## src/rtl/ex_stage.sv

```systemverilog
// ex_stage: execute stage fed by a show-ahead ID->EX FIFO.
// Runs single-cycle ALU, sensor and car-command ops, plus 16-cycle iterative MULT/DIV.
// Build option: define EX_DIV_UNIT_EN to build the divider; when it is undefined,
// opcode 10010 is reported as illegal and div_by_zero is tied low.
// Ports:
//   clk, reset            clock, synchronous active-high reset
//   fifo_rd_data          FIFO head packet {unused, B, A, opcode, rd}
//   fifo_empty            FIFO holds no packet
//   fifo_rd_en            pop request (combinational; head consumed on the same edge)
//   WB_data/WB_reg_addr   write-back value and destination register
//   WB_reg_write          1-cycle write-back strobe
//   car_cmd/car_cmd_valid car command and its 1-cycle strobe
//   flag_z/flag_n/flag_c  compare flags, held until the next CMP
//   busy                  MUL/DIV iteration in progress
//   illegal_op            1-cycle pulse for an undefined or disabled opcode
//   div_by_zero           1-cycle pulse alongside a DIV write-back with B==0
module ex_stage #(
  parameter int unsigned DATA_W = 16,
  parameter int unsigned REG_AW = 4,
  parameter int unsigned PKT_W  = 42
) (
  input  logic              clk,
  input  logic              reset,
  input  logic [PKT_W-1:0]  fifo_rd_data,
  input  logic              fifo_empty,
  output logic              fifo_rd_en,
  output logic [DATA_W-1:0] WB_data,
  output logic [REG_AW-1:0] WB_reg_addr,
  output logic              WB_reg_write,
  output logic [1:0]        car_cmd,
  output logic              car_cmd_valid,
  output logic              flag_z,
  output logic              flag_n,
  output logic              flag_c,
  output logic              busy,
  output logic              illegal_op,
  output logic              div_by_zero
);

  localparam int unsigned OP_W   = 5;
  localparam int unsigned CNT_W  = $clog2(DATA_W);
  localparam int unsigned OP_LSB = REG_AW;
  localparam int unsigned A_LSB  = OP_LSB + OP_W;
  localparam int unsigned B_LSB  = A_LSB + DATA_W;

  localparam logic [CNT_W-1:0] CNT_LAST = CNT_W'(DATA_W - 1);

  localparam logic [OP_W-1:0] OP_MOV   = 5'b00000;
  localparam logic [OP_W-1:0] OP_LD    = 5'b00001;
  localparam logic [OP_W-1:0] OP_ADD   = 5'b00011;
  localparam logic [OP_W-1:0] OP_SUB   = 5'b00100;
  localparam logic [OP_W-1:0] OP_AND   = 5'b00101;
  localparam logic [OP_W-1:0] OP_OR    = 5'b00110;
  localparam logic [OP_W-1:0] OP_NOT   = 5'b00111;
  localparam logic [OP_W-1:0] OP_JMP   = 5'b01000;
  localparam logic [OP_W-1:0] OP_NOP   = 5'b01001;
  localparam logic [OP_W-1:0] OP_OBCHK = 5'b01010;
  localparam logic [OP_W-1:0] OP_LEFT  = 5'b01011;
  localparam logic [OP_W-1:0] OP_RIGHT = 5'b01100;
  localparam logic [OP_W-1:0] OP_STOP  = 5'b01101;
  localparam logic [OP_W-1:0] OP_CONT  = 5'b01110;
  localparam logic [OP_W-1:0] OP_VGRD  = 5'b01111;
  localparam logic [OP_W-1:0] OP_CMP   = 5'b10000;
  localparam logic [OP_W-1:0] OP_MULT  = 5'b10001;
`ifdef EX_DIV_UNIT_EN
  localparam logic [OP_W-1:0] OP_DIV   = 5'b10010;
`endif

`ifdef EX_DIV_UNIT_EN
  typedef enum logic [1:0] {IDLE, MUL, DIV} state_t;
`else
  typedef enum logic [1:0] {IDLE, MUL} state_t;
`endif

  state_t             state;
  logic [CNT_W-1:0]   cnt;
  logic [DATA_W-1:0]  op_a;   // MUL: shifting multiplicand; DIV: dividend shifting out quotient
  logic [DATA_W-1:0]  op_b;   // MUL: shifting multiplier;   DIV: divisor
  logic [DATA_W-1:0]  acc;    // MUL: partial product;       DIV: partial remainder

  // Packet fields
  logic [REG_AW-1:0]  pkt_rd;
  logic [OP_W-1:0]    pkt_op;
  logic [DATA_W-1:0]  pkt_a;
  logic [DATA_W-1:0]  pkt_b;
  logic [DATA_W-1:0]  pkt_diff;
  logic [OP_W-1:0]    car_off;
  logic               pkt_unused;

  assign pkt_rd     = fifo_rd_data[OP_LSB-1:0];
  assign pkt_op     = fifo_rd_data[A_LSB-1:OP_LSB];
  assign pkt_a      = fifo_rd_data[B_LSB-1:A_LSB];
  assign pkt_b      = fifo_rd_data[B_LSB+DATA_W-1:B_LSB];
  assign pkt_unused = fifo_rd_data[PKT_W-1];
  assign pkt_diff   = pkt_a - pkt_b;
  assign car_off    = pkt_op - OP_LEFT;

  // Pop only when idle; the iterative units stall the FIFO
  assign fifo_rd_en = (state == IDLE) && !fifo_empty && !reset;

  // Shift-add step: accumulate the multiplicand when the current multiplier LSB is set
  logic [DATA_W-1:0] mul_sum;
  assign mul_sum = acc + (op_b[0] ? op_a : '0);

`ifdef EX_DIV_UNIT_EN
  // Restoring divide step: bring in the next dividend bit, subtract if it fits
  logic [DATA_W:0]   div_trial;
  logic              div_ge;
  logic [DATA_W:0]   div_rem;
  logic [DATA_W-1:0] div_quo;
  assign div_trial = {acc, op_a[DATA_W-1]};
  assign div_ge    = div_trial >= {1'b0, op_b};
  assign div_rem   = div_ge ? (div_trial - {1'b0, op_b}) : div_trial;
  assign div_quo   = {op_a[DATA_W-2:0], div_ge};
`endif

  // FSM, datapath and registered outputs
  always_ff @(posedge clk) begin
    if (reset) begin
      state         <= IDLE;
      cnt           <= '0;
      op_a          <= '0;
      op_b          <= '0;
      acc           <= '0;
      WB_data       <= '0;
      WB_reg_addr   <= '0;
      WB_reg_write  <= 1'b0;
      car_cmd       <= 2'b00;
      car_cmd_valid <= 1'b0;
      flag_z        <= 1'b0;
      flag_n        <= 1'b0;
      flag_c        <= 1'b0;
      busy          <= 1'b0;
      illegal_op    <= 1'b0;
`ifdef EX_DIV_UNIT_EN
      div_by_zero   <= 1'b0;
`endif
    end else begin
      WB_reg_write  <= 1'b0;
      car_cmd_valid <= 1'b0;
      illegal_op    <= 1'b0;
`ifdef EX_DIV_UNIT_EN
      div_by_zero   <= 1'b0;
`endif
      case (state)
        IDLE: begin
          if (fifo_rd_en) begin
            case (pkt_op)
              OP_MOV: begin
                WB_data <= pkt_a; WB_reg_addr <= pkt_rd; WB_reg_write <= 1'b1;
              end
              OP_ADD: begin
                WB_data <= pkt_a + pkt_b; WB_reg_addr <= pkt_rd; WB_reg_write <= 1'b1;
              end
              OP_SUB: begin
                WB_data <= pkt_diff; WB_reg_addr <= pkt_rd; WB_reg_write <= 1'b1;
              end
              OP_AND: begin
                WB_data <= pkt_a & pkt_b; WB_reg_addr <= pkt_rd; WB_reg_write <= 1'b1;
              end
              OP_OR: begin
                WB_data <= pkt_a | pkt_b; WB_reg_addr <= pkt_rd; WB_reg_write <= 1'b1;
              end
              OP_NOT: begin
                WB_data <= ~pkt_a; WB_reg_addr <= pkt_rd; WB_reg_write <= 1'b1;
              end
              OP_OBCHK: begin
                WB_data <= DATA_W'(pkt_a < pkt_b); WB_reg_addr <= pkt_rd; WB_reg_write <= 1'b1;
              end
              OP_VGRD: begin
                WB_data <= (pkt_a < pkt_b) ? pkt_a : pkt_b; WB_reg_addr <= pkt_rd;
                WB_reg_write <= 1'b1;
              end
              OP_LD, OP_JMP, OP_NOP: begin
              end
              OP_CMP: begin
                flag_z <= (pkt_a == pkt_b);
                flag_n <= pkt_diff[DATA_W-1];
                flag_c <= (pkt_a < pkt_b);
              end
              OP_LEFT, OP_RIGHT, OP_STOP, OP_CONT: begin
                car_cmd       <= car_off[1:0];
                car_cmd_valid <= 1'b1;
              end
              OP_MULT: begin
                state       <= MUL;
                busy        <= 1'b1;
                cnt         <= '0;
                acc         <= '0;
                op_a        <= pkt_a;
                op_b        <= pkt_b;
                WB_reg_addr <= pkt_rd;
              end
`ifdef EX_DIV_UNIT_EN
              OP_DIV: begin
                state       <= DIV;
                busy        <= 1'b1;
                cnt         <= '0;
                acc         <= '0;
                op_a        <= pkt_a;
                op_b        <= pkt_b;
                WB_reg_addr <= pkt_rd;
              end
`endif
              default: illegal_op <= 1'b1;
            endcase
          end
        end
        MUL: begin
          cnt  <= cnt + CNT_W'(1);
          acc  <= mul_sum;
          op_a <= {op_a[DATA_W-2:0], 1'b0};
          op_b <= {1'b0, op_b[DATA_W-1:1]};
          if (cnt == CNT_LAST) begin
            WB_data      <= mul_sum;
            WB_reg_write <= 1'b1;
            busy         <= 1'b0;
            state        <= IDLE;
          end
        end
`ifdef EX_DIV_UNIT_EN
        DIV: begin
          cnt  <= cnt + CNT_W'(1);
          acc  <= div_rem[DATA_W-1:0];
          op_a <= div_quo;
          if (cnt == CNT_LAST) begin
            WB_data      <= div_quo;
            WB_reg_write <= 1'b1;
            div_by_zero  <= (op_b == '0);
            busy         <= 1'b0;
            state        <= IDLE;
          end
        end
`endif
        default: state <= IDLE;
      endcase
    end
  end

`ifndef EX_DIV_UNIT_EN
  assign div_by_zero = 1'b0;
`endif

endmodule

```

## config.mk

```make
export PLATFORM = asap7
export DESIGN_NAME = ex_stage
export DESIGN_NICKNAME = d
export VERILOG_FILES = /design/src/rtl/ex_stage.sv
export SDC_FILE = /design/constraint.sdc
export NUM_CORES = 1
export LEC_CHECK = 0
export ABC_AREA = 1
export BUFFER_PORTS_ARGS = -buffer_cell BUFx2_ASAP7_75t_R
export CAP_MARGIN = 20
export CORE_MARGIN = 1
export CORE_UTILIZATION = 45
export CORNER = WC
export DETAILED_ROUTE_END_ITERATION = 7
export HOLD_SLACK_MARGIN = 3.0
export SETUP_SLACK_MARGIN = 15.0
export SYNTH_ARGS = -nofsm -noshare
export SYNTH_HDL_FRONTEND = slang
export SYNTH_SLANG_ARGS = --single-unit
```

## constraint.sdc

```tcl
# times in ps, capacitances in fF
create_clock -name clk -period 1860 [get_ports clk]
set_input_delay 186 -clock clk [delete_from_list [all_inputs] [get_ports clk]]
set_output_delay 186 -clock clk [all_outputs]
set_load 0.5 [all_outputs]
```

# [Word-level counts from Yosys, hierarchy flattened]
# Index checks and enable logic that the tools add are counted.
[classes] n_lt_le_gt_ge=1 n_addsub=5 reduce_logical=19 muxes=32 bitwise_logic=5 n_eq_ne=23
[op_table] op="16-bit two-way mux" n=10
[op_table] op="16-bit one-hot mux with 2 select lines" n=4
[op_table] op="16-bit one-hot mux with 8 select lines" n=1
[op_table] op="5-bit by 4-bit == test with 1-bit output (second input constant)" n=8
[op_table] op="16-bit adder" n=2
[op_table] op="5-bit by 3-bit == test with 1-bit output (second input constant)" n=4
[op_table] op="17-bit OR reduction" n=1
[op_table] op="16-bit AND" n=1
[op_table] op="16-bit == test" n=1
[op_table] op="16-bit less-than comparator" n=1
[op_table] op="16-bit inverter" n=1
[op_table] op="16-bit OR" n=1
[op_table] op="16-bit subtractor" n=1
[op_table] op="3-bit AND reduction" n=5
[op_table] op="5-bit == test (second input constant)" n=2
[op_table] op="9-bit by 1-bit != test with 1-bit output (second input constant)" n=1
[op_table] op="9-bit OR reduction" n=1
[op_table] op="1-bit two-way mux" n=8
[op_table] op="4-bit two-way mux" n=2
[op_table] op="4-bit one-hot mux with 2 select lines" n=1
[op_table] op="4-bit AND reduction" n=2
[op_table] op="8-bit OR reduction" n=1
[op_table] op="2-bit two-way mux" n=3
[op_table] op="5-bit by 1-bit == test with 1-bit output (second input constant)" n=1
[op_table] op="17 further kinds" n=22
[word_totals] ff_bits=83 inputBits=45

# [Logic depth before layout (Yosys ltp)]
# Gate-level depths: netlist of run 1.
[depth] word_depth=5 depth_mapped=15

# [Worst setup path before layout of run 1]
# OpenSTA, ideal clock, no wires.
[synth_path] kind="register to register" from="register op_b[0]" to="register acc[7]" t_arrival_ps=631.9 path_stages_with_launch=14 synth_period_minus_slack_ps=660.0 setup_time_ps=28.1 path_slack_ps=1200.0 cell_sequence="DFFHQNx1 > INVx2 > BUFx2 > AND3x1 > INVx1 > FAx1 > FAx1 > INVx1 > AND2x2 > NOR2x1 > XOR2x2 > NOR2x1 > AO21x1 > AND2x2"
[synth_via] elab_chain_len=3
[synth_rtl] element="start: declaration" line_no="78" text="logic [DATA_W-1:0] op_b;"
[synth_rtl] element="start signal: assignment" line_no="191" text="op_b <= pkt_b;"
[synth_rtl] element="start signal: assignment" line_no="213" text="op_b <= {1'b0, op_b[DATA_W-1:1]};"
[synth_rtl] element="16-bit two-way mux" line_no="103" text="assign mul_sum = acc + (op_b[0] ? op_a : '0);"
[synth_rtl] element="16-bit adder" line_no="103"
[synth_rtl] element="16-bit one-hot mux with 2 select lines" line_no="145" text="case (state)"
[synth_rtl] element="end signal: assignment" line_no="211" text="acc <= mul_sum;"
[synth_rtl] element="end: declaration" line_no="79" text="logic [DATA_W-1:0] acc;"
# No other way between the ends.
# A chain may end at the register's enable or synchronous reset.

# [Final worst setup path of run 1]
[layout_path] from="input fifo_rd_data[8]" to="register WB_data[10]"
[layout_via] elab_chain_len=4
[layout_rtl] element="start: declaration" line_no="24" text="input logic [PKT_W-1:0] fifo_rd_data,"
[layout_rtl] element="5-bit by 4-bit == test with 1-bit output, or another cell as far along" line_no="148" text="case (pkt_op)"
[layout_rtl] element="16-bit one-hot mux with 8 select lines" line_no="148"
[layout_rtl] element="16-bit two-way mux" line_no="147" text="if (fifo_rd_en) begin"
[layout_rtl] element="16-bit one-hot mux with 2 select lines" line_no="145"
[layout_rtl] element="end signal: assignment" line_no="171" text="WB_data <= (pkt_a < pkt_b) ? pkt_a : pkt_b; WB_reg_addr <= pkt_rd;"
[layout_rtl] element="end signal: assignment" line_no="215" text="WB_data <= mul_sum;"
[layout_rtl] element="end: declaration" line_no="27" text="output logic [DATA_W-1:0] WB_data,"
# Parallel ways exist; a longest one is shown, timed or not. The select of a mux whose other input is x is not followed.

==> flow_metrics.env, run 1 <==
export IMPL_die_width_microns=18.5
export IMPL_synth_most_common_cell="INVx1"
export IMPL_post_route_cells_drive_above_1_share=0.272
export IMPL_grt_start_max_net_pins=77
export IMPL_rrSetupSlack_ps=1073
export IMPL_syn_area_sq_um=122
export IMPL_die_y_microns=18.5
export IMPL_post_cts_hold_buffer_count=0
export IMPL_type_of_destination_of_the_critical_path="flop"
export IMPL_most_area_consuming_cells_after_synthesis="DFFHQNx1, AOI21x1, NAND2x1"
export IMPL_path_max_fanout=18
export IMPL_route_detailed_wl_per_inst_microns=2.18
export IMPL_post_synth_top_area_cell="DFFHQNx1"
export IMPL_cts_made_buffers=9
export IMPL_total_power_mw=0.111
export IMPL_mean_syn_cell_area_sq_um=0.106
export IMPL_initialDrtViolationCount=95
export IMPL_area_growth_pct=5.61
export IMPL_p_leak_nw=1580
export IMPL_ffs_latches_synth=81
export IMPL_slew_violations=0
export IMPL_fin_worst_skew_ps=7.51
export IMPL_tritoncts="built"
export IMPL_path_clk_slew_ps=44
export IMPL_worstPathArrival_ps=907
export IMPL_design_die_area_sq_um=341
export IMPL_cts_htree_levels=3
export IMPL_grt_pass1_vias=8631
export IMPL_synthesis_yosys_warnings=1
export IMPL_report_final_hold_viol_count=0
export IMPL_globalplace_congestion=0.592
export IMPL_ys_async_sr_fraction=0
export IMPL_setup_violating_endpoint_count_in_the_final_report=0
export IMPL_synthCells=1152
export IMPL_worstHoldStart="op_a[0]$_SDFFE_PP0P_"
export IMPL_max_vdd_ir_drop_mv=0.670
export IMPL_critical_path_class="primary input to flop"
export IMPL_wire_length_of_the_first_global_routing_pass_mm=4.42
export IMPL_layout_worst_path_cycle_share=0.450
export IMPL_synth_seq_area_share=0.194
export IMPL_cpMostUsedCell="BUFx2"
export IMPL_detailed_place_hpwl_mm=2.28
export IMPL_powerDensity_mw_per_mm2=860
export IMPL_critical_path_top_delay_family="buffers and inverters"
export IMPL_wirelength_mm=2.85
export IMPL_synthFlopType="DFFHQNx1"
export IMPL_hold_path_endpoint="op_a[0]$_SDFFE_PP0P_"
export IMPL_worst_path_buf_inv=6
export IMPL_final_period_minus_worst_setup_slack_ps=837
export IMPL_timing_critical_path_slowest_cell_delay_ps=102
export IMPL_worstSkewPairLatency_ps=96
export IMPL_reg2regPathDepth=12
export IMPL_drt_pass1_iter_count=4
export IMPL_maxCapViolCount=0
export IMPL_detailroute_via_count=9354
export IMPL_max_clock_buf_depth=2
export IMPL_vias_per_cell=7.15
export IMPL_timing_critical_path_required_ps=1930
export IMPL_timing_critical_path_from_type="primary input"
export IMPL_clock_sinks=81
export IMPL_finish_net_count=1232
export IMPL_floorplan_rows=60
export IMPL_ant_nets=0
export IMPL_clockRootBuffer="BUFx4"
export IMPL_startpoint_of_the_most_critical_setup_path="fifo_rd_data[8]"
export IMPL_worstPathCellList="BUFx2, INVx2, AND3x1, NAND2x1, BUFx2, NAND2x1, NOR2x1, INVx2, AOI21x1, OA21x2, BUFx2, INVx1, AND2x2, AOI21x1"
export IMPL_post_synth_top_area_fraction=0.194
export IMPL_synth_commonest_cells="INVx1, NAND2x1, AOI21x1"
export IMPL_max_slew_worst_pin_slew_ps=250
export IMPL_core_area_sq_um=266
export IMPL_setup_total_negative_slack_ps=0
export IMPL_grt_overflow_total=0
export IMPL_n_antenna_cell=0
export IMPL_portBuffers=73
export IMPL_drt_drc_violations_left=0
export IMPL_worst_hold_path_num_cells=1
export IMPL_globalRouteTotalUtil=0.101
export IMPL_top_level_ports=76
export IMPL_hold_path_class="flop to flop"
export IMPL_synth_net_count=1201
export IMPL_status="complete, no violations"
export IMPL_floorplan_initialDensity=0.459
export IMPL_max_stage_delay_cell_worst_path="BUFx2"
export IMPL_ctsResizeCount=0
export IMPL_setup_repair_after_global_routing_missed_its_margin="false"
export IMPL_timing_rr_start="op_b[0]$_SDFFE_PP0P_"
export IMPL_post_cts_setup_buffers=0
export IMPL_relSlewSlack=0.218
export IMPL_yosys_cell_types_count=38
export IMPL_clock_fmax_ghz=1.19
export IMPL_timing_rr_end="acc[7]$_SDFFE_PP0P_"
[placed cells by master, fill, tap and decap left out, types with 8 or more instances in the layout]
| cell type | n |
|---|---|
| AND3x1 | 24 |
| INVx2 | 12 |
| OAI21x1 | 75 |
| AO22x1 | 8 |
| OA211x2 | 11 |
| MAJx2 | 11 |
| BUFx2 | 80 |
| NOR2x1 | 103 |
| AOI21x1 | 112 |
| INVx1 | 178 |
| AND2x2 | 54 |
| AO21x1 | 105 |
| NAND2x1 | 126 |
| BUFx4 | 9 |
| NAND3x1 | 13 |
| OA21x2 | 89 |
| OR3x1 | 13 |
| XOR2x2 | 25 |
| DFFHQNx1 | 80 |
[worst max-delay path by stage]
stage / endpoint / depth (start not counted)
6_report: WB_data[10]$_SDFFE_PP0P_ / 14
5_1_grt: WB_data[10]$_SDFFE_PP0P_ / 14
4_1_cts: WB_data[10]$_SDFFE_PP0P_ / 14
3_5_place_dp: WB_data[10]$_SDFFE_PP0P_ / 14
3_3_place_gp: WB_data[10]$_SDFFE_PP0P_ / 14
2_1_floorplan: acc[7]$_SDFFE_PP0P_ / 13
[metrics by stage]
step                      setup WS (ps)  std cells   util  hold WS (ps)  area [sq um]
after floorplan                    1200       1152      -          83.6           122
final                              1023       1308  0.485          88.1           129
after global routing                994       1308  0.485          94.0           129
after CTS                          1027       1308  0.485          88.1           129
after global placement              926       1292  0.476          87.0           126
after detailed placement            926       1292  0.476          87.8           126
[cell families after synthesis]
group | count (synthesis) | synth area share
flip-flops | 81 | 0.194
buffers and inverters | 256 | 0.114
AND/OR/NAND/NOR | 355 | 0.268
XOR/XNOR | 29 | 0.0381
AO/OA/AOI/OAI | 415 | 0.367
other | 1 | 0.000358
adder cells (fa/ha/maj) | 15 | 0.0185
[state kept, by name (all words and copies together), names as in the netlist]
register       cells
WB_data           16
WB_reg_addr        4
WB_reg_write       1
acc               16
busy               1
car_cmd            2
car_cmd_valid      1
cnt                4
flag_c             1
flag_n             1
flag_z             1
illegal_op         1
op_a              16
op_b              16
[layer usage]
metal | track usage | routed length [microns]
M5 | 0.0114 | 33
M3 | 0.207 | 1390
M2 | 0.248 | 1200
M4 | 0.0237 | 220
M7 | 0 | 0
M6 | 0 | 0
[final cells by class]
cell class / count / area [sq um]
fill: 1575 / 137
multi-input combinational: 814 / 84.4
sequential: 81 / 23.6
inverter: 194 / 8.78
timing repair buffer: 82 / 6.07
tap: 120 / 3.50
clock buffer: 15 / 2.35
clock inverter: 1 / 0.0729
tie: 1 / 0.0437
[power by group]
| group | switching (mW) | internal, mW | total [mW] |
|---|---|---|---|
| sequential | 0.000483 | 0.0414 | 0.0421 |
| clock | 0.0147 | 0.0194 | 0.0342 |
| combinational | 0.0204 | 0.0128 | 0.0345 |
(Power assumes the default switching activity.)
==> run 2: changes to the inputs <==
--- a/config.mk
+++ b/config.mk
@@ -5,7 +5,7 @@
 export SDC_FILE = /design/constraint.sdc
 export NUM_CORES = 1
 export LEC_CHECK = 0
-export ABC_AREA = 1
+export ABC_AREA = 0
 export BUFFER_PORTS_ARGS = -buffer_cell BUFx2_ASAP7_75t_R
 export CAP_MARGIN = 20
 export CORE_MARGIN = 1
==> constraint.sdc (replaced) <==
# times in ps, capacitances in fF
create_clock -name clk -period 780 [get_ports clk]
set_input_delay 78 -clock clk [delete_from_list [all_inputs] [get_ports clk]]
set_output_delay 78 -clock clk [all_outputs]
set_load 0.5 [all_outputs]
==> flow_metrics.env, run 2 <==
export IMPL_m3_length_mm=1.31
export IMPL_finish_net_count=1065
export IMPL_clock_sinks=81
export IMPL_globalRouteTotalUtil=0.0986
export IMPL_most_area_consuming_cells_after_synthesis="DFFHQNx1, BUFx2, AND2x2"
export IMPL_cts_htree_levels=3
export IMPL_top_layer_used="M5"
export IMPL_floorplan_initialDensity=0.457
export IMPL_post_synth_top_area_fraction=0.202
export IMPL_cts_made_buffers=9
export IMPL_wire_length_of_the_first_global_routing_pass_mm=4.14
export IMPL_grt_start_max_net_pins=66
export IMPL_max_clock_buf_depth=2
export IMPL_detailed_place_area_sq_um=120
export IMPL_vias_per_cell=8.03
export IMPL_synth_net_count=1047
export IMPL_p_leak_nw=1570
export IMPL_detailroute_via_count=9147
export IMPL_synth_commonest_cells="BUFx2, INVx1, DFFHQNx1"
export IMPL_total_power_mw=0.275
export IMPL_layout_worst_path_cycle_share=0.970
export IMPL_initialDrtViolationCount=262
export IMPL_slew_violations=0
export IMPL_maxCapViolCount=0
export IMPL_worstPathArrival_ps=827
export IMPL_post_place_cells=1120
export IMPL_layout_cells_most_common="BUFx2"
export IMPL_post_route_util=0.484
export IMPL_layout_cell_area_non_filler_sq_um=124
export IMPL_critical_path_class="flop to flop"
export IMPL_setup_repair_after_global_routing_missed_its_margin="true"
export IMPL_tritoncts="built"
export IMPL_top_level_ports=76
export IMPL_syn_area_sq_um=117
export IMPL_synthesis_yosys_warnings=1
export IMPL_design_die_area_sq_um=328
export IMPL_synth_most_common_cell="BUFx2"
export IMPL_worst_slack_ps=23.7
export IMPL_powerDensity_mw_per_mm2=2230
export IMPL_die_y_microns=18.1
export IMPL_n_antenna_cell=0
export IMPL_wirelength_mm=2.73
export IMPL_mean_syn_cell_area_sq_um=0.117
export IMPL_grt_pass1_vias=7922
export IMPL_drt_pass1_iter_count=4
export IMPL_relSlewSlack=0.292
export IMPL_timing_critical_path_from_type="flop"
export IMPL_m4_length_microns=186
export IMPL_path_clk_slew_ps=42
export IMPL_final_cell_mix="BUFx2, INVx1, DFFHQNx1, AO21x1, AND2x2"
export IMPL_timing_critical_path_required_ps=851
export IMPL_portBuffers=73
export IMPL_globalplace_congestion=0.577
export IMPL_worstSkewPairLatency_ps=96
export IMPL_max_slew_worst_pin_slew_ps=227
export IMPL_drt_drc_violations_left=0
export IMPL_max_vdd_ir_drop_mv=1.50
export IMPL_report_final_hold_viol_count=0
export IMPL_synth_seq_area_share=0.202
export IMPL_ant_nets=0
export IMPL_setup_violating_endpoint_count_in_the_final_report=0
export IMPL_synthCells=998
export IMPL_post_route_cells_drive_above_1_share=0.466
export IMPL_hold_path_class="primary input to flop"
export IMPL_die_width_microns=18.1
export IMPL_post_synth_top_area_cell="DFFHQNx1"
export IMPL_path_max_fanout=4
export IMPL_area_growth_pct=5.94
export IMPL_type_of_destination_of_the_critical_path="flop"
export IMPL_ys_async_sr_fraction=0
export IMPL_place_worst_setup_slack_ps=26.3
export IMPL_status="complete, no violations"
export IMPL_synthFlopType="DFFHQNx1"
export IMPL_route_detailed_wl_per_inst_microns=2.39
export IMPL_clockRootBuffer="BUFx4"
export IMPL_m2_routed_wirelength_after_detailed_routing_mm=1.17
export IMPL_floorplan_rows=59
export IMPL_finish_cell_count_without_fillers=1139
export IMPL_final_period_minus_worst_setup_slack_ps=756
export IMPL_clock_fmax_ghz=1.32
export IMPL_fin_worst_skew_ps=6.54
export IMPL_grt_overflow_total=0
export IMPL_yosys_cell_types_count=39
export IMPL_whs_ps=26.2
export IMPL_core_area_sq_um=255
export IMPL_ffs_latches_synth=81
export IMPL_setup_total_negative_slack_ps=0
export IMPL_detailed_place_hpwl_mm=2.01
-- run 2: cells by family (layout without fill, tap and decap cells) --
logic type,Yosys count,after routing,share of synthesized area
AOI/OAI and AO/OA,341,341,0.358
and+or+nand+nor,302,302,0.230
buffers and inverters,191,214,0.100
DFF,81,81,0.202
xor gates and xnor gates,58,58,0.0796
adders and majority gates,24,24,0.0295
other,1,1,0.000374
-- run 2: timing repair --
item                       4_1_cts  5_1_grt
setup endpoints to repair        0        2
setup buffers                    0        3
hold buffers                     0        0
resized for setup                0        1
-- run 2: final cells by class --
cell class / count / area [sq um]
fillers: 1394 / 132
multi-input cells: 725 / 81.6
flip-flops and latches: 81 / 23.6
repair buffers: 108 / 8.00
inverters: 90 / 3.98
well taps: 118 / 3.44
clock buffers: 15 / 2.99
clock inverters: 1 / 0.102
tie cells: 1 / 0.0437
-- run 2: routing by layer --
layer	GRT usage	vias to the layer above
M2	0.248	5116
M5	0.0200	0
M4	0.0161	72
M7	0	-
M1	-	3526
M3	0.194	433
M6	0	0
-- run 2: final timing paths --
check                       startpoint                          end  slack [ps]  cells past startpoint
setup / recovery  op_b[0]$_SDFFE_PP0P_     WB_data[14]$_SDFFE_PP0P_          24                     14
hold / removal         fifo_rd_data[3]  WB_reg_addr[3]$_SDFFE_PP0P_          26                      2
setup reg to reg  op_b[0]$_SDFFE_PP0P_     WB_data[14]$_SDFFE_PP0P_          24                     14
hold reg to reg   op_b[6]$_SDFFE_PP0P_         op_b[5]$_SDFFE_PP0P_          79                      1
-- run 2: where the power goes --
group / internal (mW) / switching (mW) / total, mW
Combinational: 0.0370 / 0.0371 / 0.0754
Clock: 0.0631 / 0.0366 / 0.0998
Sequential: 0.0988 / 0.00123 / 0.100
Total: 0.199 / 0.0749 / 0.275
-- run 2: critical path: stages (launching register included) --
cell	delay (ps)
DFFHQNx2	107
OR3x1	62
FAx1	49
INVx1	29
OA21x2	39
OA222x2	51
OA211x2	55
AO221x1	54
BUFx3	34
AO31x2	32
AO32x1	55
AO31x2	33
OA211x2	53
OA211x2	56
AOI211x1	22
==> run 3: changes to the inputs <==
--- a/config.mk
+++ b/config.mk
@@ -5,7 +5,7 @@
 export SDC_FILE = /design/constraint.sdc
 export NUM_CORES = 1
 export LEC_CHECK = 0
-export ABC_AREA = 0
+export ABC_AREA = 1
 export BUFFER_PORTS_ARGS = -buffer_cell BUFx2_ASAP7_75t_R
 export CAP_MARGIN = 20
 export CORE_MARGIN = 1
@@ -13,6 +13,7 @@
 export CORNER = WC
 export DETAILED_ROUTE_END_ITERATION = 7
 export HOLD_SLACK_MARGIN = 3.0
+export PLACE_DENSITY_LB_ADDON = 0.3
 export SETUP_SLACK_MARGIN = 15.0
 export SYNTH_ARGS = -nofsm -noshare
 export SYNTH_HDL_FRONTEND = slang
==> flow_metrics.env, run 3 (same netlist as run 1, synthesis figures left out) <==
export IMPL_status="complete, no violations"
export IMPL_n_antenna_cell=0
export IMPL_wirelength_mm=2.75
export IMPL_path_clk_slew_ps=39
export IMPL_hold_path_class="primary input to flop"
export IMPL_worstPathArrival_ps=716
export IMPL_floorplan_initialDensity=0.459
export IMPL_clockRootBuffer="BUFx4"
export IMPL_globalRouteTotalUtil=0.0977
export IMPL_powerDensity_mw_per_mm2=2100
export IMPL_initialDrtViolationCount=105
export IMPL_final_period_minus_worst_setup_slack_ps=643
export IMPL_vias_per_cell=7.18
export IMPL_ctsResizeCount=0
export IMPL_final_cell_mix="INVx1, NAND2x1, AOI21x1, AO21x1, NOR2x1"
export IMPL_setup_violating_endpoint_count_in_the_final_report=0
export IMPL_top_level_ports=76
export IMPL_finish_net_count=1236
export IMPL_grt_start_max_net_pins=75
export IMPL_design_die_area_sq_um=341
export IMPL_detailroute_via_count=9415
export IMPL_tritoncts="built"
export IMPL_route_detailed_wl_per_inst_microns=2.09
export IMPL_wire_length_of_the_first_global_routing_pass_mm=4.33
export IMPL_clock_sinks=81
export IMPL_grt_pass1_vias=8645
export IMPL_drt_drc_violations_left=0
export IMPL_timing_critical_path_slowest_cell_delay_ps=92
export IMPL_timing_critical_path_required_ps=853
export IMPL_max_vdd_ir_drop_mv=1.60
export IMPL_relSlewSlack=0.223
export IMPL_max_slew_worst_pin_slew_ps=249
export IMPL_post_cts_setup_buffers=0
export IMPL_portBuffers=73
export IMPL_setup_total_negative_slack_ps=0
export IMPL_cts_htree_levels=3
export IMPL_total_power_mw=0.272
export IMPL_floorplan_rows=60
export IMPL_clock_fmax_ghz=1.56
export IMPL_report_final_hold_viol_count=0
export IMPL_drt_pass1_iter_count=3
export IMPL_cpMostUsedCell="AOI21x1"
export IMPL_worstPathCellList="INVx2, BUFx2, NAND2x1, FAx1, FAx1, INVx1, NAND3x1, NAND2x1, AOI21x1, AOI21x1, AOI21x1, AOI21x1"
export IMPL_critical_path_class="flop to flop"
export IMPL_fin_worst_skew_ps=5.66
export IMPL_detailed_place_hpwl_mm=2.23
export IMPL_ant_nets=0
export IMPL_die_y_microns=18.5
export IMPL_max_clock_buf_depth=2
export IMPL_whs_ps=31.4
export IMPL_cts_made_buffers=9
export IMPL_max_stage_delay_cell_worst_path="DFFHQNx1"
export IMPL_setup_repair_after_global_routing_missed_its_margin="false"
export IMPL_worstSkewPairLatency_ps=95
export IMPL_slew_violations=0
export IMPL_place_worst_setup_slack_ps=121
export IMPL_die_width_microns=18.5
export IMPL_maxCapViolCount=0
export IMPL_core_area_sq_um=266
export IMPL_type_of_destination_of_the_critical_path="flop"
export IMPL_post_route_cells_drive_above_1_share=0.274
export IMPL_path_max_fanout=16
export IMPL_layout_cells_most_common="INVx1"
export IMPL_layout_worst_path_cycle_share=0.824
export IMPL_p_leak_nw=1600
export IMPL_timing_critical_path_from_type="flop"
export IMPL_worst_slack_ps=137
export IMPL_grt_overflow_total=0
export IMPL_post_cts_hold_buffer_count=0
export IMPL_area_growth_pct=6.18
export IMPL_globalplace_congestion=0.594
## run 3: cell count changes in the layout (fill, tap and decap cells not counted), sizes merged, moves of 36 or more
cell,previous run,this run
XNOR2,40,4
OA211,52,11
NAND2,36,130
INV,91,196
NOR2,48,106
AOI21,15,112
OAI21,18,75
OR2,47,5
## run 3: final cells by class
cell class | instances | area [sq um]
Tie cell | 1 | 0.0437
Clock buffer | 14 | 2.64
Multi-Input combinational cell | 814 | 84.4
Sequential cell | 81 | 23.6
Inverter | 194 | 8.78
Fill cell | 1476 | 136
Tap cell | 120 | 3.50
Timing Repair Buffer | 86 | 6.36
Clock inverter | 2 | 0.175
## run 3: worst paths after layout
check / start / end / slack, ps / depth (start not counted)
worst max-delay path: op_b[0]$_SDFFE_PP0P_ / WB_data[13]$_SDFFE_PP0P_ / 137 / 12
worst min-delay path: fifo_rd_data[40] / op_b[15]$_SDFFE_PP0P_ / 31 / 3
worst max register to register: op_b[0]$_SDFFE_PP0P_ / WB_data[13]$_SDFFE_PP0P_ / 137 / 12
worst min register to register: op_a[0]$_SDFFE_PP0P_ / op_a[0]$_SDFFE_PP0P_ / 90 / 1
## run 3: power breakdown
part	internal, mW	switching, mW	leakage (nW)
combinational	0.0305	0.0484	1340
clock	0.0558	0.0356	55.9
sequential	0.0988	0.00109	206
## run 3: routing by layer
layer / wire length (microns) / up-vias / GRT usage / share of wire
M1: - / 3790 / - / -
M2: 1090 / 5138 / 0.233 / 0.40
M3: 1340 / 451 / 0.199 / 0.49
M4: 285 / 36 / 0.0323 / 0.10
M5: 31 / 0 / 0.0107 / 0.011
M6: 0 / 0 / 0 / 0
M7: 0 / - / 0 / 0
## run 3: through the flow
step,util,area [sq um],instances
after floorplan,-,122,1152
after global placement,0.477,127,1296
after detailed placement,0.477,127,1296
after CTS,0.487,130,1312
after global routing,0.487,130,1312
final,0.487,130,1312
## run 3: critical path: cells and delay by family, from the launching register on
kind,cells,cell delay (ps)
adders and majority gates,2,173
and+or+nand+nor,3,103
buffers and inverters,3,132
DFF,1,92
AOI/OAI and AO/OA,4,119
